## src/rtl/key_expansion_192_pkg.sv

```systemverilog
// ---------------------------------------------------------------------------
// aes192_pkg
// Shared definitions for the AES-192 key schedule:
//   - schedule dimensions (NK, NR, NUM_WORDS, NUM_RK)
//   - 32-bit word type and the controller state encoding
//   - Rcon table and the byte S-box (sbox function)
// ---------------------------------------------------------------------------
package aes192_pkg;

    localparam int NK        = 6;
    localparam int NR        = 12;
    localparam int NUM_WORDS = 52;
    localparam int NUM_RK    = 13;

    typedef logic [31:0] word_t;

    typedef enum logic [1:0] {
        IDLE = 2'd0,
        LOAD = 2'd1,
        GEN  = 2'd2
    } state_e;

    // Rcon[1..8]; entry 0 here is Rcon[1].
    localparam logic [7:0] RCON [8] = '{
        8'h01, 8'h02, 8'h04, 8'h08, 8'h10, 8'h20, 8'h40, 8'h80
    };

    // Forward S-box, entry 0 in the most significant byte.
    localparam logic [2047:0] SBOX_TABLE = {
        128'h637c777bf26b6fc53001672bfed7ab76,
        128'hca82c97dfa5947f0add4a2af9ca472c0,
        128'hb7fd9326363ff7cc34a5e5f171d83115,
        128'h04c723c31896059a071280e2eb27b275,
        128'h09832c1a1b6e5aa0523bd6b329e32f84,
        128'h53d100ed20fcb15b6acbbe394a4c58cf,
        128'hd0efaafb434d338545f9027f503c9fa8,
        128'h51a3408f929d38f5bcb6da2110fff3d2,
        128'hcd0c13ec5f974417c4a77e3d645d1973,
        128'h60814fdc222a908846eeb814de5e0bdb,
        128'he0323a0a4906245cc2d3ac629195e479,
        128'he7c8376d8dd54ea96c56f4ea657aae08,
        128'hba78252e1ca6b4c6e8dd741f4bbd8b8a,
        128'h703eb5664803f60e613557b986c11d9e,
        128'he1f8981169d98e949b1e87e9ce5528df,
        128'h8ca1890dbfe6426841992d0fb054bb16
    };

    function automatic logic [7:0] sbox(input logic [7:0] b);
        return SBOX_TABLE[(255 - int'(b)) * 8 +: 8];
    endfunction

endpackage

```

## src/rtl/key_expansion_192_if.sv

```systemverilog
// ---------------------------------------------------------------------------
// key_expansion_192_if
// Request/round-key bus of the AES-192 key schedule.
//   START       request, single cycle
//   CIPHER_KEY  [0:191] key, bit 0 is the MSB, word j at bits [32j:32j+31]
//   BUSY        expansion in progress
//   RK_VALID    one-cycle round-key strobe
//   RK_INDEX    [0:3] round key number 0..12
//   ROUND_KEY   [0:127] w[4k]..w[4k+3], w[4k] in bits [0:31]
//   DONE        one-cycle pulse with the last round key
// master: the requester (drives START/CIPHER_KEY); slave: the key schedule.
// ---------------------------------------------------------------------------
interface key_expansion_192_if;

    logic         START;
    logic [0:191] CIPHER_KEY;
    logic         BUSY;
    logic         RK_VALID;
    logic [0:3]   RK_INDEX;
    logic [0:127] ROUND_KEY;
    logic         DONE;

    modport master (
        output START, CIPHER_KEY,
        input  BUSY, RK_VALID, RK_INDEX, ROUND_KEY, DONE
    );

    modport slave (
        input  START, CIPHER_KEY,
        output BUSY, RK_VALID, RK_INDEX, ROUND_KEY, DONE
    );

endinterface

```

## src/rtl/sub_word_32.sv

```systemverilog
// ---------------------------------------------------------------------------
// sub_word_32
// Combinational SubWord: the byte S-box applied to each of four bytes.
//   word_in   32-bit word (already rotated by the caller)
//   word_out  S-box substituted word
// ---------------------------------------------------------------------------
module sub_word_32
    import aes192_pkg::*;
(
    input  word_t word_in,
    output word_t word_out
);

    for (genvar b = 0; b < 4; b++) begin : g_byte
        assign word_out[8*b +: 8] = sbox(word_in[8*b +: 8]);
    end

endmodule

```

## src/rtl/key_expansion_192.sv

```systemverilog
// ---------------------------------------------------------------------------
// key_expansion_192
// Iterative AES-192 key schedule. On an accepted START the 192-bit key is
// loaded, RK0 is emitted in the following cycle, and then one word w[i]
// (i = 6..51) is generated per cycle. Every fourth word completes a round
// key, which is emitted as a one-cycle RK_VALID pulse with its index.
// DONE coincides with RK12. No backpressure.
//   CLK  clock, rising edge
//   RST  synchronous active-high reset
//   kif  key_expansion_192_if.slave (START/CIPHER_KEY in, round keys out)
// ---------------------------------------------------------------------------
module key_expansion_192 #(
    parameter int NK = 6,
    parameter int NR = 12
) (
    input  logic                  CLK,
    input  logic                  RST,
    key_expansion_192_if.slave    kif
);

    import aes192_pkg::*;

    localparam logic [5:0] LAST_WORD  = 6'(4 * NR + 3);
    localparam logic [2:0] PHASE_LAST = 3'(NK - 1);

    state_e state, state_nxt;
    logic   load_en;
    logic   step_en;
    logic   finish_en;

    // win[0] = w[i-6] ... win[5] = w[i-1]
    word_t win [6];
    // first three words of the round key being assembled; the fourth
    // word goes straight from the recurrence into ROUND_KEY
    word_t asm_w [3];

    logic [5:0] word_idx;
    logic [2:0] phase;      // word_idx mod 6
    logic [2:0] rcon_idx;   // 0 selects Rcon[1]

    logic         busy_r;
    logic         rk_valid_r;
    logic         done_r;
    logic [3:0]   rk_index_r;
    logic [127:0] round_key_r;

    word_t rot_word;
    word_t sub_word;
    word_t temp_word;
    word_t w_new;

    assign rot_word = {win[5][23:0], win[5][31:24]};

    sub_word_32 u_sub_word (
        .word_in  (rot_word),
        .word_out (sub_word)
    );

    assign temp_word = (phase == 3'd0) ? (sub_word ^ {RCON[rcon_idx], 24'h0})
                                       : win[5];
    assign w_new     = win[0] ^ temp_word;

    always_ff @(posedge CLK) begin
        if (RST) begin
            state <= IDLE;
        end else begin
            state <= state_nxt;
        end
    end

    always_comb begin
        state_nxt = state;
        load_en   = 1'b0;
        step_en   = 1'b0;
        finish_en = 1'b0;
        case (state)
            IDLE: begin
                if (kif.START) begin
                    load_en   = 1'b1;
                    state_nxt = LOAD;
                end
            end
            LOAD: begin
                step_en   = 1'b1;
                state_nxt = GEN;
            end
            GEN: begin
                // the DONE cycle generates nothing; it only closes the run
                if (done_r) begin
                    finish_en = 1'b1;
                    state_nxt = IDLE;
                end else begin
                    step_en = 1'b1;
                end
            end
            default: state_nxt = IDLE;
        endcase
    end

    always_ff @(posedge CLK) begin
        if (RST) begin
            for (int j = 0; j < 6; j++) win[j] <= '0;
            for (int j = 0; j < 3; j++) asm_w[j] <= '0;
            word_idx    <= '0;
            phase       <= '0;
            rcon_idx    <= '0;
            busy_r      <= 1'b0;
            rk_valid_r  <= 1'b0;
            done_r      <= 1'b0;
            rk_index_r  <= '0;
            round_key_r <= '0;
        end else begin
            rk_valid_r <= 1'b0;
            done_r     <= 1'b0;
            if (load_en) begin
                for (int j = 0; j < 6; j++) win[j] <= kif.CIPHER_KEY[32*j +: 32];
                // RK1 begins with key words 4 and 5
                asm_w[0]    <= kif.CIPHER_KEY[128 +: 32];
                asm_w[1]    <= kif.CIPHER_KEY[160 +: 32];
                asm_w[2]    <= '0;
                word_idx    <= 6'd6;
                phase       <= 3'd0;
                rcon_idx    <= 3'd0;
                busy_r      <= 1'b1;
                rk_valid_r  <= 1'b1;
                rk_index_r  <= 4'd0;
                round_key_r <= kif.CIPHER_KEY[0:127];
            end else if (step_en) begin
                for (int j = 0; j < 5; j++) win[j] <= win[j+1];
                win[5] <= w_new;
                case (word_idx[1:0])
                    2'd0: asm_w[0] <= w_new;
                    2'd1: asm_w[1] <= w_new;
                    2'd2: asm_w[2] <= w_new;
                    default: begin
                        round_key_r <= {asm_w[0], asm_w[1], asm_w[2], w_new};
                        rk_valid_r  <= 1'b1;
                        rk_index_r  <= word_idx[5:2];
                    end
                endcase
                word_idx <= word_idx + 6'd1;
                phase    <= (phase == PHASE_LAST) ? 3'd0 : phase + 3'd1;
                if (phase == 3'd0 && rcon_idx != 3'd7) begin
                    rcon_idx <= rcon_idx + 3'd1;
                end
                if (word_idx == LAST_WORD) begin
                    done_r <= 1'b1;
                end
            end
            if (finish_en) begin
                busy_r <= 1'b0;
            end
        end
    end

    assign kif.BUSY      = busy_r;
    assign kif.RK_VALID  = rk_valid_r;
    assign kif.RK_INDEX  = rk_index_r;
    assign kif.ROUND_KEY = round_key_r;
    assign kif.DONE      = done_r;

endmodule

```

## src/flat_wrapper.sv

```systemverilog
// flat-port wrapper written by rule: the top's interface ports become plain ports
module key_expansion_192_flat import aes192_pkg::*;
#(
    parameter int NK = 6,
    parameter int NR = 12
)
  (CLK, RST, kif_START, kif_CIPHER_KEY, kif_BUSY, kif_RK_VALID, kif_RK_INDEX, kif_ROUND_KEY, kif_DONE);
  key_expansion_192_if kif_i ();
  input  logic CLK;
  input  logic RST;
  input wire logic [$bits(kif_i.START)-1:0] kif_START;
  input wire logic [$bits(kif_i.CIPHER_KEY)-1:0] kif_CIPHER_KEY;
  output wire logic [$bits(kif_i.BUSY)-1:0] kif_BUSY;
  output wire logic [$bits(kif_i.RK_VALID)-1:0] kif_RK_VALID;
  output wire logic [$bits(kif_i.RK_INDEX)-1:0] kif_RK_INDEX;
  output wire logic [$bits(kif_i.ROUND_KEY)-1:0] kif_ROUND_KEY;
  output wire logic [$bits(kif_i.DONE)-1:0] kif_DONE;
  assign kif_i.START = kif_START;
  assign kif_i.CIPHER_KEY = kif_CIPHER_KEY;
  assign kif_BUSY = kif_i.BUSY;
  assign kif_RK_VALID = kif_i.RK_VALID;
  assign kif_RK_INDEX = kif_i.RK_INDEX;
  assign kif_ROUND_KEY = kif_i.ROUND_KEY;
  assign kif_DONE = kif_i.DONE;
  key_expansion_192 #(.NK(NK), .NR(NR)) u_core (.CLK(CLK), .RST(RST), .kif(kif_i));
endmodule
```

## config.mk

```make
export PLATFORM = ihp-sg13g2
export DESIGN_NAME = key_expansion_192_flat
export DESIGN_NICKNAME = d
export VERILOG_FILES = /design/src/rtl/key_expansion_192_pkg.sv /design/src/rtl/key_expansion_192_if.sv /design/src/rtl/sub_word_32.sv /design/src/rtl/key_expansion_192.sv /design/src/flat_wrapper.sv
export SDC_FILE = /design/constraint.sdc
export NUM_CORES = 2
export LEC_CHECK = 0
export BUFFER_PORTS_ARGS = -buffer_cell sg13g2_buf_2
export CAP_MARGIN = 40
export CORE_ASPECT_RATIO = 0.9
export CORE_MARGIN = 20
export CORE_UTILIZATION = 45
export DETAILED_ROUTE_END_ITERATION = 8
export PLACE_DENSITY = 0.68
export SETUP_SLACK_MARGIN = 0.3
export SLEW_MARGIN = 20
export SYNTH_ARGS = -nofsm -noshare
export SYNTH_HDL_FRONTEND = slang
export SYNTH_SLANG_ARGS = --single-unit
```

## constraint.sdc

```tcl
create_clock -name CLK -period 4.4 [get_ports CLK]
set_clock_uncertainty 0.15 [all_clocks]
set_input_delay 0.88 -clock CLK [delete_from_list [all_inputs] [get_ports CLK]]
set_output_delay 0.88 -clock CLK [all_outputs]
set_load 0.02 [all_outputs]
```

## ihp-sg13g2_excerpts/config.mk

```make
# Some lines of ihp-sg13g2/config.mk
# A value set with ?= is a default, which the design's own settings replace.
export DONT_USE_CELLS += \
sg13g2_lgcp_1 \
sg13g2_sighold \
sg13g2_slgcp_1 \
sg13g2_dfrbp_2
export CORE_MARGIN ?= 17.5
export PLACE_DENSITY ?= 0.65
export MIN_ROUTING_LAYER    ?= Metal2
export MAX_ROUTING_LAYER    ?= Metal5
```

## ihp-sg13g2_excerpts/tech.lef

```lef
# Some lines of ihp-sg13g2/lef/sg13g2_tech.lef
LAYER Metal1
  TYPE ROUTING ;
  DIRECTION HORIZONTAL ;
  PITCH 0.42 ;
  WIDTH 0.16 ;
END Metal1
LAYER Metal2
  TYPE ROUTING ;
  DIRECTION VERTICAL ;
  PITCH 0.48 ;
  WIDTH 0.20 ;
END Metal2
LAYER Metal3
  TYPE ROUTING ;
  DIRECTION HORIZONTAL ;
  PITCH 0.42 ;
  WIDTH 0.20 ;
END Metal3
LAYER Metal4
  TYPE ROUTING ;
  DIRECTION VERTICAL ;
  PITCH 0.48 ;
  WIDTH 0.20 ;
END Metal4
LAYER Metal5
  TYPE ROUTING ;
  DIRECTION HORIZONTAL ;
  PITCH 0.42 ;
  WIDTH 0.20 ;
END Metal5
# Some lines of ihp-sg13g2/lef/sg13g2_stdcell.lef
SITE CoreSite
  CLASS CORE ;
  SIZE 0.48 BY 3.78 ;
END CoreSite
```

## ihp-sg13g2_excerpts/setRC.tcl

```tcl
# Some lines of ihp-sg13g2/setRC.tcl
# kohm/um and pF/um, for estimates until the routed wires are extracted.
set_layer_rc -layer Metal2 -resistance 2.53519E-03 -capacitance 1.69121E-04
set_layer_rc -layer Metal3 -resistance 1.54329E-03 -capacitance 1.82832E-04
set_layer_rc -layer Metal4 -resistance 6.31424E-04 -capacitance 1.66454E-04
set_layer_rc -layer Metal5 -resistance 6.84051E-04 -capacitance 8.57431E-05
set_wire_rc -signal -resistance 2.07259E-03 -capacitance 1.73072E-04
set_wire_rc -clock -resistance 2.48603E-03 -capacitance 1.44812E-04
```

## ihp-sg13g2_excerpts/cells.lib

```liberty
/* Parts of the Liberty data used for synthesis and timing (excerpt, values as in the source). It
   holds, for a selection of cell families, the type with the most instances after synthesis. It
   also covers part of the worst setup path after synthesis. Delay tables are given for some arcs of
   that path, cut to the rows and columns near its slews and loads. Everything else is left out. */
/* ihp-sg13g2/lib/sg13g2_stdcell_typ_1p20V_25C.lib */
library (sg13g2_stdcell_typ_1p20V_25C) {
  delay_model : table_lookup;
  capacitive_load_unit (1,pf);
  leakage_power_unit : "1pW";
  time_unit : "1ns";
  voltage_unit : "1V";
  input_threshold_pct_fall : 50;
  input_threshold_pct_rise : 50;
  nom_temperature : 25;
  nom_voltage : 1.2;
  output_threshold_pct_fall : 50;
  output_threshold_pct_rise : 50;
  slew_lower_threshold_pct_fall : 20;
  slew_lower_threshold_pct_rise : 20;
  slew_upper_threshold_pct_fall : 80;
  slew_upper_threshold_pct_rise : 80;
  operating_conditions (sg13g2_stdcell_typ_1p20V_25C) {
    process : 1;
    temperature : 25;
    voltage : 1.2;
  }
  lu_table_template (TIMING_DELAY_7x7ds1) {
    variable_1 : input_net_transition;
    variable_2 : total_output_net_capacitance;
  }
  cell (sg13g2_a21oi_1) {
    area : 9.072;
    cell_leakage_power : 114.477;
    pin (Y) {
      direction : "output";
      function : "!((A1*A2)+B1)";
      max_capacitance : 0.3;
    }
    pin (A1) {
      direction : "input";
      capacitance : 0.00301392;
    }
    pin (A2) {
      direction : "input";
      capacitance : 0.00304949;
    }
    pin (B1) {
      direction : "input";
      capacitance : 0.00287829;
    }
  }
  cell (sg13g2_and2_1) {
    area : 9.072;
    pin (X) {
      direction : "output";
      function : "(A*B)";
      max_capacitance : 0.3;
      timing () {
        related_pin : "B";
        timing_sense : positive_unate;
        timing_type : combinational;
        cell_rise (TIMING_DELAY_7x7ds1) {
          index_1 ("0.0186, 0.0966");
          index_2 ("0.001, 0.0234");
          values ( \
            "0.0708644, 0.139707", \
            "0.101782, 0.171414" \
          );
        }
      }
    }
    pin (A) {
      direction : "input";
      capacitance : 0.00254256;
    }
    pin (B) {
      direction : "input";
      capacitance : 0.00253612;
    }
  }
  cell (sg13g2_buf_4) {
    area : 14.5152;
    pin (X) {
      direction : "output";
      function : "A";
      max_capacitance : 1.2;
      timing () {
        related_pin : "A";
        timing_sense : positive_unate;
        timing_type : combinational;
        cell_rise (TIMING_DELAY_7x7ds1) {
          index_1 ("0.0186, 0.0966");
          index_2 ("0.001, 0.0936");
          values ( \
            "0.0708627, 0.146472", \
            "0.112562, 0.189354" \
          );
        }
      }
    }
    pin (A) {
      direction : "input";
      capacitance : 0.00370215;
    }
  }
  cell (sg13g2_dfrbpq_1) {
    area : 48.9888;
    cell_leakage_power : 510.516;
    pin (Q) {
      direction : "output";
      function : "IQ";
      max_capacitance : 0.3;
    }
    pin (CLK) {
      direction : "input";
      capacitance : 0.00276968;
    }
    pin (D) {
      direction : "input";
      capacitance : 0.00141962;
    }
    pin (RESET_B) {
      direction : "input";
      capacitance : 0.00508666;
    }
    ff (IQ,IQN) {
      clear : "RESET_B'";
      clocked_on : "CLK";
      next_state : "D";
    }
  }
  cell (sg13g2_nand2_1) {
    area : 7.2576;
    cell_leakage_power : 81.2456;
    pin (Y) {
      direction : "output";
      function : "!(A*B)";
      max_capacitance : 0.3;
    }
    pin (A) {
      direction : "input";
      capacitance : 0.00288593;
    }
    pin (B) {
      direction : "input";
      capacitance : 0.00297812;
    }
  }
  cell (sg13g2_nand4_1) {
    area : 10.8864;
    pin (Y) {
      direction : "output";
      function : "!(A*B*C*D)";
      max_capacitance : 0.3;
      timing () {
        related_pin : "D";
        timing_sense : negative_unate;
        timing_type : combinational;
        cell_fall (TIMING_DELAY_7x7ds1) {
          index_1 ("0.0186, 0.0966");
          index_2 ("0.001, 0.0234");
          values ( \
            "0.0829563, 0.26089", \
            "0.108794, 0.289985" \
          );
        }
      }
    }
    pin (A) {
      direction : "input";
      capacitance : 0.00287103;
    }
    pin (B) {
      direction : "input";
      capacitance : 0.00301034;
    }
    pin (C) {
      direction : "input";
      capacitance : 0.00302907;
    }
    pin (D) {
      direction : "input";
      capacitance : 0.00299934;
    }
  }
  cell (sg13g2_nor2_1) {
    area : 7.2576;
    cell_leakage_power : 82.9235;
    pin (Y) {
      direction : "output";
      function : "!(A+B)";
      max_capacitance : 0.3;
    }
    pin (A) {
      direction : "input";
      capacitance : 0.00304068;
    }
    pin (B) {
      direction : "input";
      capacitance : 0.00291906;
    }
  }
  cell (sg13g2_o21ai_1) {
    area : 9.072;
    cell_leakage_power : 126.64;
    pin (Y) {
      direction : "output";
      function : "!((A1+A2)*B1)";
      max_capacitance : 0.3;
      timing () {
        related_pin : "A1";
        timing_sense : negative_unate;
        timing_type : combinational;
        cell_rise (TIMING_DELAY_7x7ds1) {
          index_1 ("0.0186, 0.0966, 0.174");
          index_2 ("0.001, 0.0234, 0.039");
          values ( \
            "0.0668415, 0.223627, 0.330984", \
            "0.0953483, 0.256032, 0.363672", \
            "0.113884, 0.283765, 0.391799" \
          );
        }
      }
    }
    pin (A1) {
      direction : "input";
      capacitance : 0.00337155;
    }
    pin (A2) {
      direction : "input";
      capacitance : 0.0033406;
    }
    pin (B1) {
      direction : "input";
      capacitance : 0.00320963;
    }
  }
}
```

== Word-level counts from Yosys, hierarchy flattened ==
Memory sizes are Yosys's and may differ from the RTL's.
Index checks and enable logic that the tools add are counted.
W data, S select, Z words.
Cells by class
  order comparisons: 1
  equality and inequality tests: 10
  add/subtract/negate cells: 7
  shift-type cells: 4
  bitwise logic cells: 23
  mux-type cells: 64
  reductions and logical operators: 13
Operators by type and width (number)
  $shiftx A2048 B12 Y8 const A: 3
  $shiftx A2048 B32 Y8 const A: 1
  $mux W32: 19
  $mux W128: 3
  $xor A32 B32 Y32: 2
  $sub A8 B8 Y9 const A: 4
  $mux W1: 33
  $or A1 B1 Y1: 18
  $mux W8: 2
  $mux W3: 3
  $reduce_and A2 Y1: 4
  $add A3 B1 Y3 const B: 2
  $add A6 B1 Y6 const B: 1
  $eq A6 B6 Y1 const B: 1
  $pmux W2 S3: 1
  $reduce_or A3 Y1: 2
  $eq A2 B1 Y1 const B: 2
  $eq A2 B2 Y1 const B: 2
  $ge A4 B4 Y1 const B: 1
  $logic_not A2 Y1: 2
  $mux W2: 2
  $ne A2 B1 Y1 const B: 2
  $not A3 Y4: 1
  $reduce_or A2 Y1: 2
  other kinds (8): 9
Storage, ports and cells
  register bits after elaboration: 149
  logic and storage cells: 135
  memory bits (read-only): 64
  memories kept: 3
  input bits: 195
  memory bits (writable): 288
  output and inout bits: 135
Memory list
  u_core.win: words 6, width 32, rd ports 6, clocked after memory_dff 0, wr ports 6, line key_expansion_192.sv:32  | word_t win [6];
  u_core.asm_w: words 3, width 32, rd ports 3, clocked after memory_dff 0, wr ports 3, line key_expansion_192.sv:35  | word_t asm_w [3];
  (name not given): words 8, width 8, rd ports 1, clocked after memory_dff 0, wr ports 0, line key_expansion_192.sv:59  | assign temp_word = (phase == 3'd0) ? (sub_word ^ {RCON[rcon_idx], 24'h0})

== Depth between registers and ports, before layout ==
  depth in word-level cells: 10
  mapped depth: 15
  mapped depth without buffers: 10

== By module ==
A second synthesis with hierarchy kept.
Second synthesis, totals
  cell total of the unflattened synthesis: 4709
  area, all modules: 65926.8 sq um
By module, submodules not included
  key_expansion_192: instances 1, cells each 2095, area each 37652.8 sq um, seq. area each 21408.1 sq um
  sub_word_32: instances 1, cells each 2614, area each 28274.0 sq um, seq. area each 0.0 sq um

== Worst setup path before layout ==
No wires, ideal clock.
  path kind: in2reg
  from: in RST
  to: mem u_core.asm_w[0][93] (netlist name)
  setup time: 0.130 ns
  arrival: 1.809 ns
  path buffers: 5
  setup slack: 2.311 ns
  stages: 11
  data required time: 4.120 ns
  cells stage by stage: buf_1 nand2b_1 buf_4 inv_2 and2_1 buf_4 buf_4 nand4_1 and4_1 buf_1 o21ai_1
RTL lines
  start: declaration: line flat_wrapper.sv:10  | input logic RST;
  end: declaration: line key_expansion_192.sv:35

== Use of the excerpt's cells after synthesis ==
Cells by type
  a21oi_1: number 654, area of all instances 5933.1 sq um
  nand2_1: number 566, area of all instances 4107.8 sq um
  o21ai_1: number 545, area of all instances 4944.2 sq um
  dfrbpq_1: number 437, area of all instances 21408.1 sq um
  nor2_1: number 279, area of all instances 2024.9 sq um
  buf_4: number 155, area of all instances 2249.9 sq um
  and2_1: number 57, area of all instances 517.1 sq um
  nand4_1: number 35, area of all instances 381.0 sq um
  types not in the excerpt (33): number 2190, area of all instances 25093.3 sq um
  all cells: number 4918, area of all instances 66659.4 sq um

== Cell delays on the worst setup path before layout ==
No wires, ideal clock.
Start of the path
  path kind: in2reg
  arrival at the input port: 0.8800 ns
Arc by arc
  buf_1: arc A -> X, edges fall -> fall, input slew 0.0000 ns, load 0.0097 pF, cell delay 0.0662 ns, output arrival 0.9462 ns
  nand2b_1: arc A_N -> Y, edges fall -> fall, input slew 0.0394 ns, load 0.0036 pF, cell delay 0.0822 ns, output arrival 1.0284 ns
  buf_4: arc A -> X, edges fall -> fall, input slew 0.0370 ns, load 0.0263 pF, cell delay 0.0889 ns, output arrival 1.1173 ns
  inv_2: arc A -> Y, edges fall -> rise, input slew 0.0353 ns, load 0.0134 pF, cell delay 0.0408 ns, output arrival 1.1581 ns
  and2_1: arc B -> X, edges rise -> rise, input slew 0.0373 ns, load 0.0039 pF, cell delay 0.0871 ns, output arrival 1.2452 ns
  buf_4: arc A -> X, edges rise -> rise, input slew 0.0318 ns, load 0.0132 pF, cell delay 0.0879 ns, output arrival 1.3331 ns
  buf_4: arc A -> X, edges rise -> rise, input slew 0.0312 ns, load 0.0475 pF, cell delay 0.1157 ns, output arrival 1.4488 ns
  nand4_1: arc D -> Y, edges rise -> fall, input slew 0.0636 ns, load 0.0025 pF, cell delay 0.1096 ns, output arrival 1.5584 ns
  and4_1: arc B -> X, edges fall -> fall, input slew 0.0750 ns, load 0.0022 pF, cell delay 0.0994 ns, output arrival 1.6577 ns
  buf_1: arc A -> X, edges fall -> fall, input slew 0.0225 ns, load 0.0091 pF, cell delay 0.0744 ns, output arrival 1.7321 ns
  o21ai_1: arc A1 -> Y, edges fall -> rise, input slew 0.0382 ns, load 0.0014 pF, cell delay 0.0769 ns, output arrival 1.8090 ns
End of the path
  arrival: 1.8090 ns
  data required time: 4.1199 ns
  setup slack: 2.3109 ns

==> summary.md <==
| Metric | Value |
|---|---|
| Hold WC Path Type | `reg2reg` |
| Most frequent CP cell | `buf_1` |
| Status | `finished clean` |
| Vias/cell | `7.26` |
| Worst Path Arrival | `3.13 ns` |
| RSZ-0062 raised after global routing | `false` |
| CP bufs+invs | `4` |
| Worst setup EP type | `register` |
| Post-CTS Setup Inserts | `0` |
| Power density over the cells | `204 nW/um^2` |
| # rows | `95` |
| First-pass iteration count of the detailed router | `5` |
| Cell count after synthesis | `4918` |
| Pwr Total | `14.6 mW` |
| Final Wtd Congestion | `0.624` |
| Root buffer cell | `buf_16` |
| Seq/Total Area, Yosys | `32.1%` |
| Fin. Hold Viols | `0` |
| Clk buf depth | `3` |
| Static Leak | `4900 nW` |
| Grt ovf | `0` |
| Fin crit share | `72.2%` |
| Max rail drop VDD | `0.00862 V` |
| Crit-path max cell delay | `0.42 ns` |
| Fmax | `315 MHz` |
| Delay-heaviest family, CP | `compound AO/OA/AOI/OAI gates` |
| Initial Utilization | `45.8%` |
| Post-route design area | `71700 um^2` |
| Syn_area_per_cell | `13.6 um^2` |
| Initial antenna violation count | `1` |
| Largest net degree at the start of global routing | `9` |
| Final non-filler cell total | `5752` |
| Final ANT Viol Nets | `0` |
| Post-Route WL | `210000 um` |
| Crit path cell chain | `buf_1 > buf_1 > buf_1 > buf_1 > nor2b_1 > nor2_1 > a221oi_1 > nand2b_1 > mux2_1 > o21ai_1 > o21ai_1 > xor2_1 > o21ai_1` |
| Crit path kind | `reg2reg` |
| Filler Cells Inserted | `8868` |
| Initial DRC count | `4635` |
| IO Port Bufs | `329` |
| Total GRT Usage | `14.4%` |
| Post-synth top area share | `32.1%` |
| Worst-path cell with the longest stage delay | `nor2b_1` |
| Nets | `5947` |
| H-tree lvl count | `3` |
| Pins over their fanout limit | `0` |
| FF+latch count, synth | `437` |
| CP required | `4.35 ns` |
| Mapped Area | `66700 um^2` |
| Synth area leaders | `dfrbpq_1 (32%), a21oi_1 (8.9%), a22oi_1 (7.7%)` |
| # clock sinks | `437` |
| Cts repair resizes | `0` |
| Synth-to-Final Area Change | `7.49%` |
| Commonest non-fill, non-tap cell in the layout | `buf_1` |
| Dominant cell type by area after synthesis | `dfrbpq_1` |
| MaxCap Viol Count | `0` |
| Hpwl dp | `171000 um` |
| CP startpoint kind | `register` |
| Slew @ Worst Pin | `0.679 ns` |
| Ports | `330` |
| Die Span X | `446 um` |
| Post-synth cell types | `41` |
| Final Slew Violations | `0` |
| Total CTS buffers | `64` |
| Slew margin rel. | `72.9%` |
| Hold buffers post-CTS | `0` |
| Yosys Warn Count | `2` |
| Core area | `145000 um^2` |
| Post-place instance area | `68700 um^2` |
| Clock transition at the registers of the reported paths | `0.03 ns` |
| Most frequent cells in the layout | `buf_1 (718), a21oi_1 (654), nand2_1 (566)` |
| Total Die Area | `181000 um^2` |
| Drc violations | `0` |
| Post-DR wirelength/cell | `36.5 um` |
| CTS tree | `done` |
| Skew-Pair Late Insertion Delay | `0.29 ns` |
| Final antenna diode count | `0` |
| First-pass GRT wire length | `304000 um` |
| Setup Viol. Count Final | `0` |
| Vias in the first global route | `39600` |
| Die extent in y | `405 um` |
| Placed insts | `5686` |
| DR vias | `41800` |
| Setup TNS | `0 ns` |
| Worst Path Max Fanout | `8` |
| Layout cell share with drive strength beyond 1 | `8.19%` |
| Tapcell count | `0` |
| Final Critical Period | `3.18 ns` |
-- path summary, 6_finish.rpt --
check | slack (ns) | from | cells after the start | endpoint
setup / recovery | 1.22 | u_core.win[0][188]$_DFFE_PP_ | 13 | u_core.win[0][160]$_DFFE_PP_
setup reg to reg | 1.22 | u_core.win[0][188]$_DFFE_PP_ | 13 | u_core.win[0][160]$_DFFE_PP_
hold reg to reg | 0.14 | u_core.kif.ROUND_KEY[42]$_SDFFE_PP0P_ | 2 | u_core.kif.ROUND_KEY[42]$_SDFFE_PP0P_
hold / removal | 0.14 | u_core.kif.ROUND_KEY[42]$_SDFFE_PP0P_ | 2 | u_core.kif.ROUND_KEY[42]$_SDFFE_PP0P_
-- synthesized netlist by cell type --
cell and instances:
mux2_1 52, nand3_1 110, a22oi_1 476, a21oi_1 654, or3_1 24, and2_1 57, xnor2_1 19, inv_4 2
or2_1 81, and3_1 11, or4_1 7, nand2_1 566, and4_1 11, a21o_1 107, nand4_1 35, nand2b_2 5
buf_16 23, buf_1 262, xor2_1 20, a221oi_1 157, inv_2 15, nand3b_1 45, nor4_1 38, buf_8 114
mux4_1 3, dfrbpq_1 437, buf_2 168, nand2_2 11, nor2b_1 96, nor3_1 87, tiehi 1, inv_1 76
nor3_2 4, nor2_2 15, a21oi_2 2, nand2b_1 133, nor4_2 3, o21ai_1 545, buf_4 155, nor2_1 279
nor2b_2 12
-- layout make-up --
class / instances / area, um^2 / share of cell area [%]
Tie cell: 437 / 3170 / 4.43
Inverter: 93 / 544 / 0.759
Multi-Input combinational cell: 3665 / 35300 / 49.3
Clock buffer: 66 / 2970 / 4.15
Timing Repair Buffer: 1054 / 8260 / 11.5
Sequential cell: 437 / 21400 / 29.9
-- layer usage --
layer / vias to the layer above / GRT usage, % / share of wire (%) / routed length [um]
Metal5: - / 0.518 / 1.7 / 3530
Metal4: 269 / 0.896 / 9.4 / 19700
Metal3: 2931 / 24.2 / 46 / 96300
Metal2: 19600 / 32.6 / 43 / 90300
Metal1: 19000 / - / - / -
-- power by group --
group | internal (mW) | switching [mW]
logic | 1.65 | 3.44
registers | 5.90 | 0.254
clock network | 2.16 | 1.20
-- registers in the layout, indices dropped and copies added, names as in the netlist --
name,count
u_core.kif.DONE,1
u_core.state,2
u_core.kif.RK_INDEX,4
u_core.word_idx,6
u_core.kif.ROUND_KEY,128
u_core.asm_w,96
u_core.kif.RK_VALID,1
u_core.rcon_idx,3
u_core.win,192
u_core.phase,3
u_core.kif.BUSY,1
-- per-stage QoR --
stage | util (%) | setup slack, ns | hold slack, ns
6_report | 49.3 | 1.22 | 0.139
3_5_place_dp | 47.2 | 1.21 | 0.135
5_1_grt | 49.3 | 1.04 | 0.156
2_1_floorplan | - | 2.31 | 0.113
4_1_cts | 49.3 | 1.33 | 0.142
3_3_place_gp | 47.2 | 1.31 | 0.132
-- logic make-up (layout without fill, tap and decap cells) --
kind of cell / Yosys count / in the layout / synth area share (%)
multiplexers: 55 / 55 / 1.59
AND/OR/NAND/NOR: 1630 / 1630 / 20.9
AO/OA/AOI/OAI: 1941 / 1941 / 29.6
XOR/XNOR: 39 / 39 / 0.849
buffers and inverters: 815 / 1213 / 14.9
flip-flops: 437 / 437 / 32.1
other: 1 / 437 / 0.0109
-- tightest hold or removal path: stages, from the launching register on --
cell	delay (ns)
dfrbpq_1	0.17
nand2_1	0.03
a21oi_1	0.05
Power figures use the tool's default switching activity.
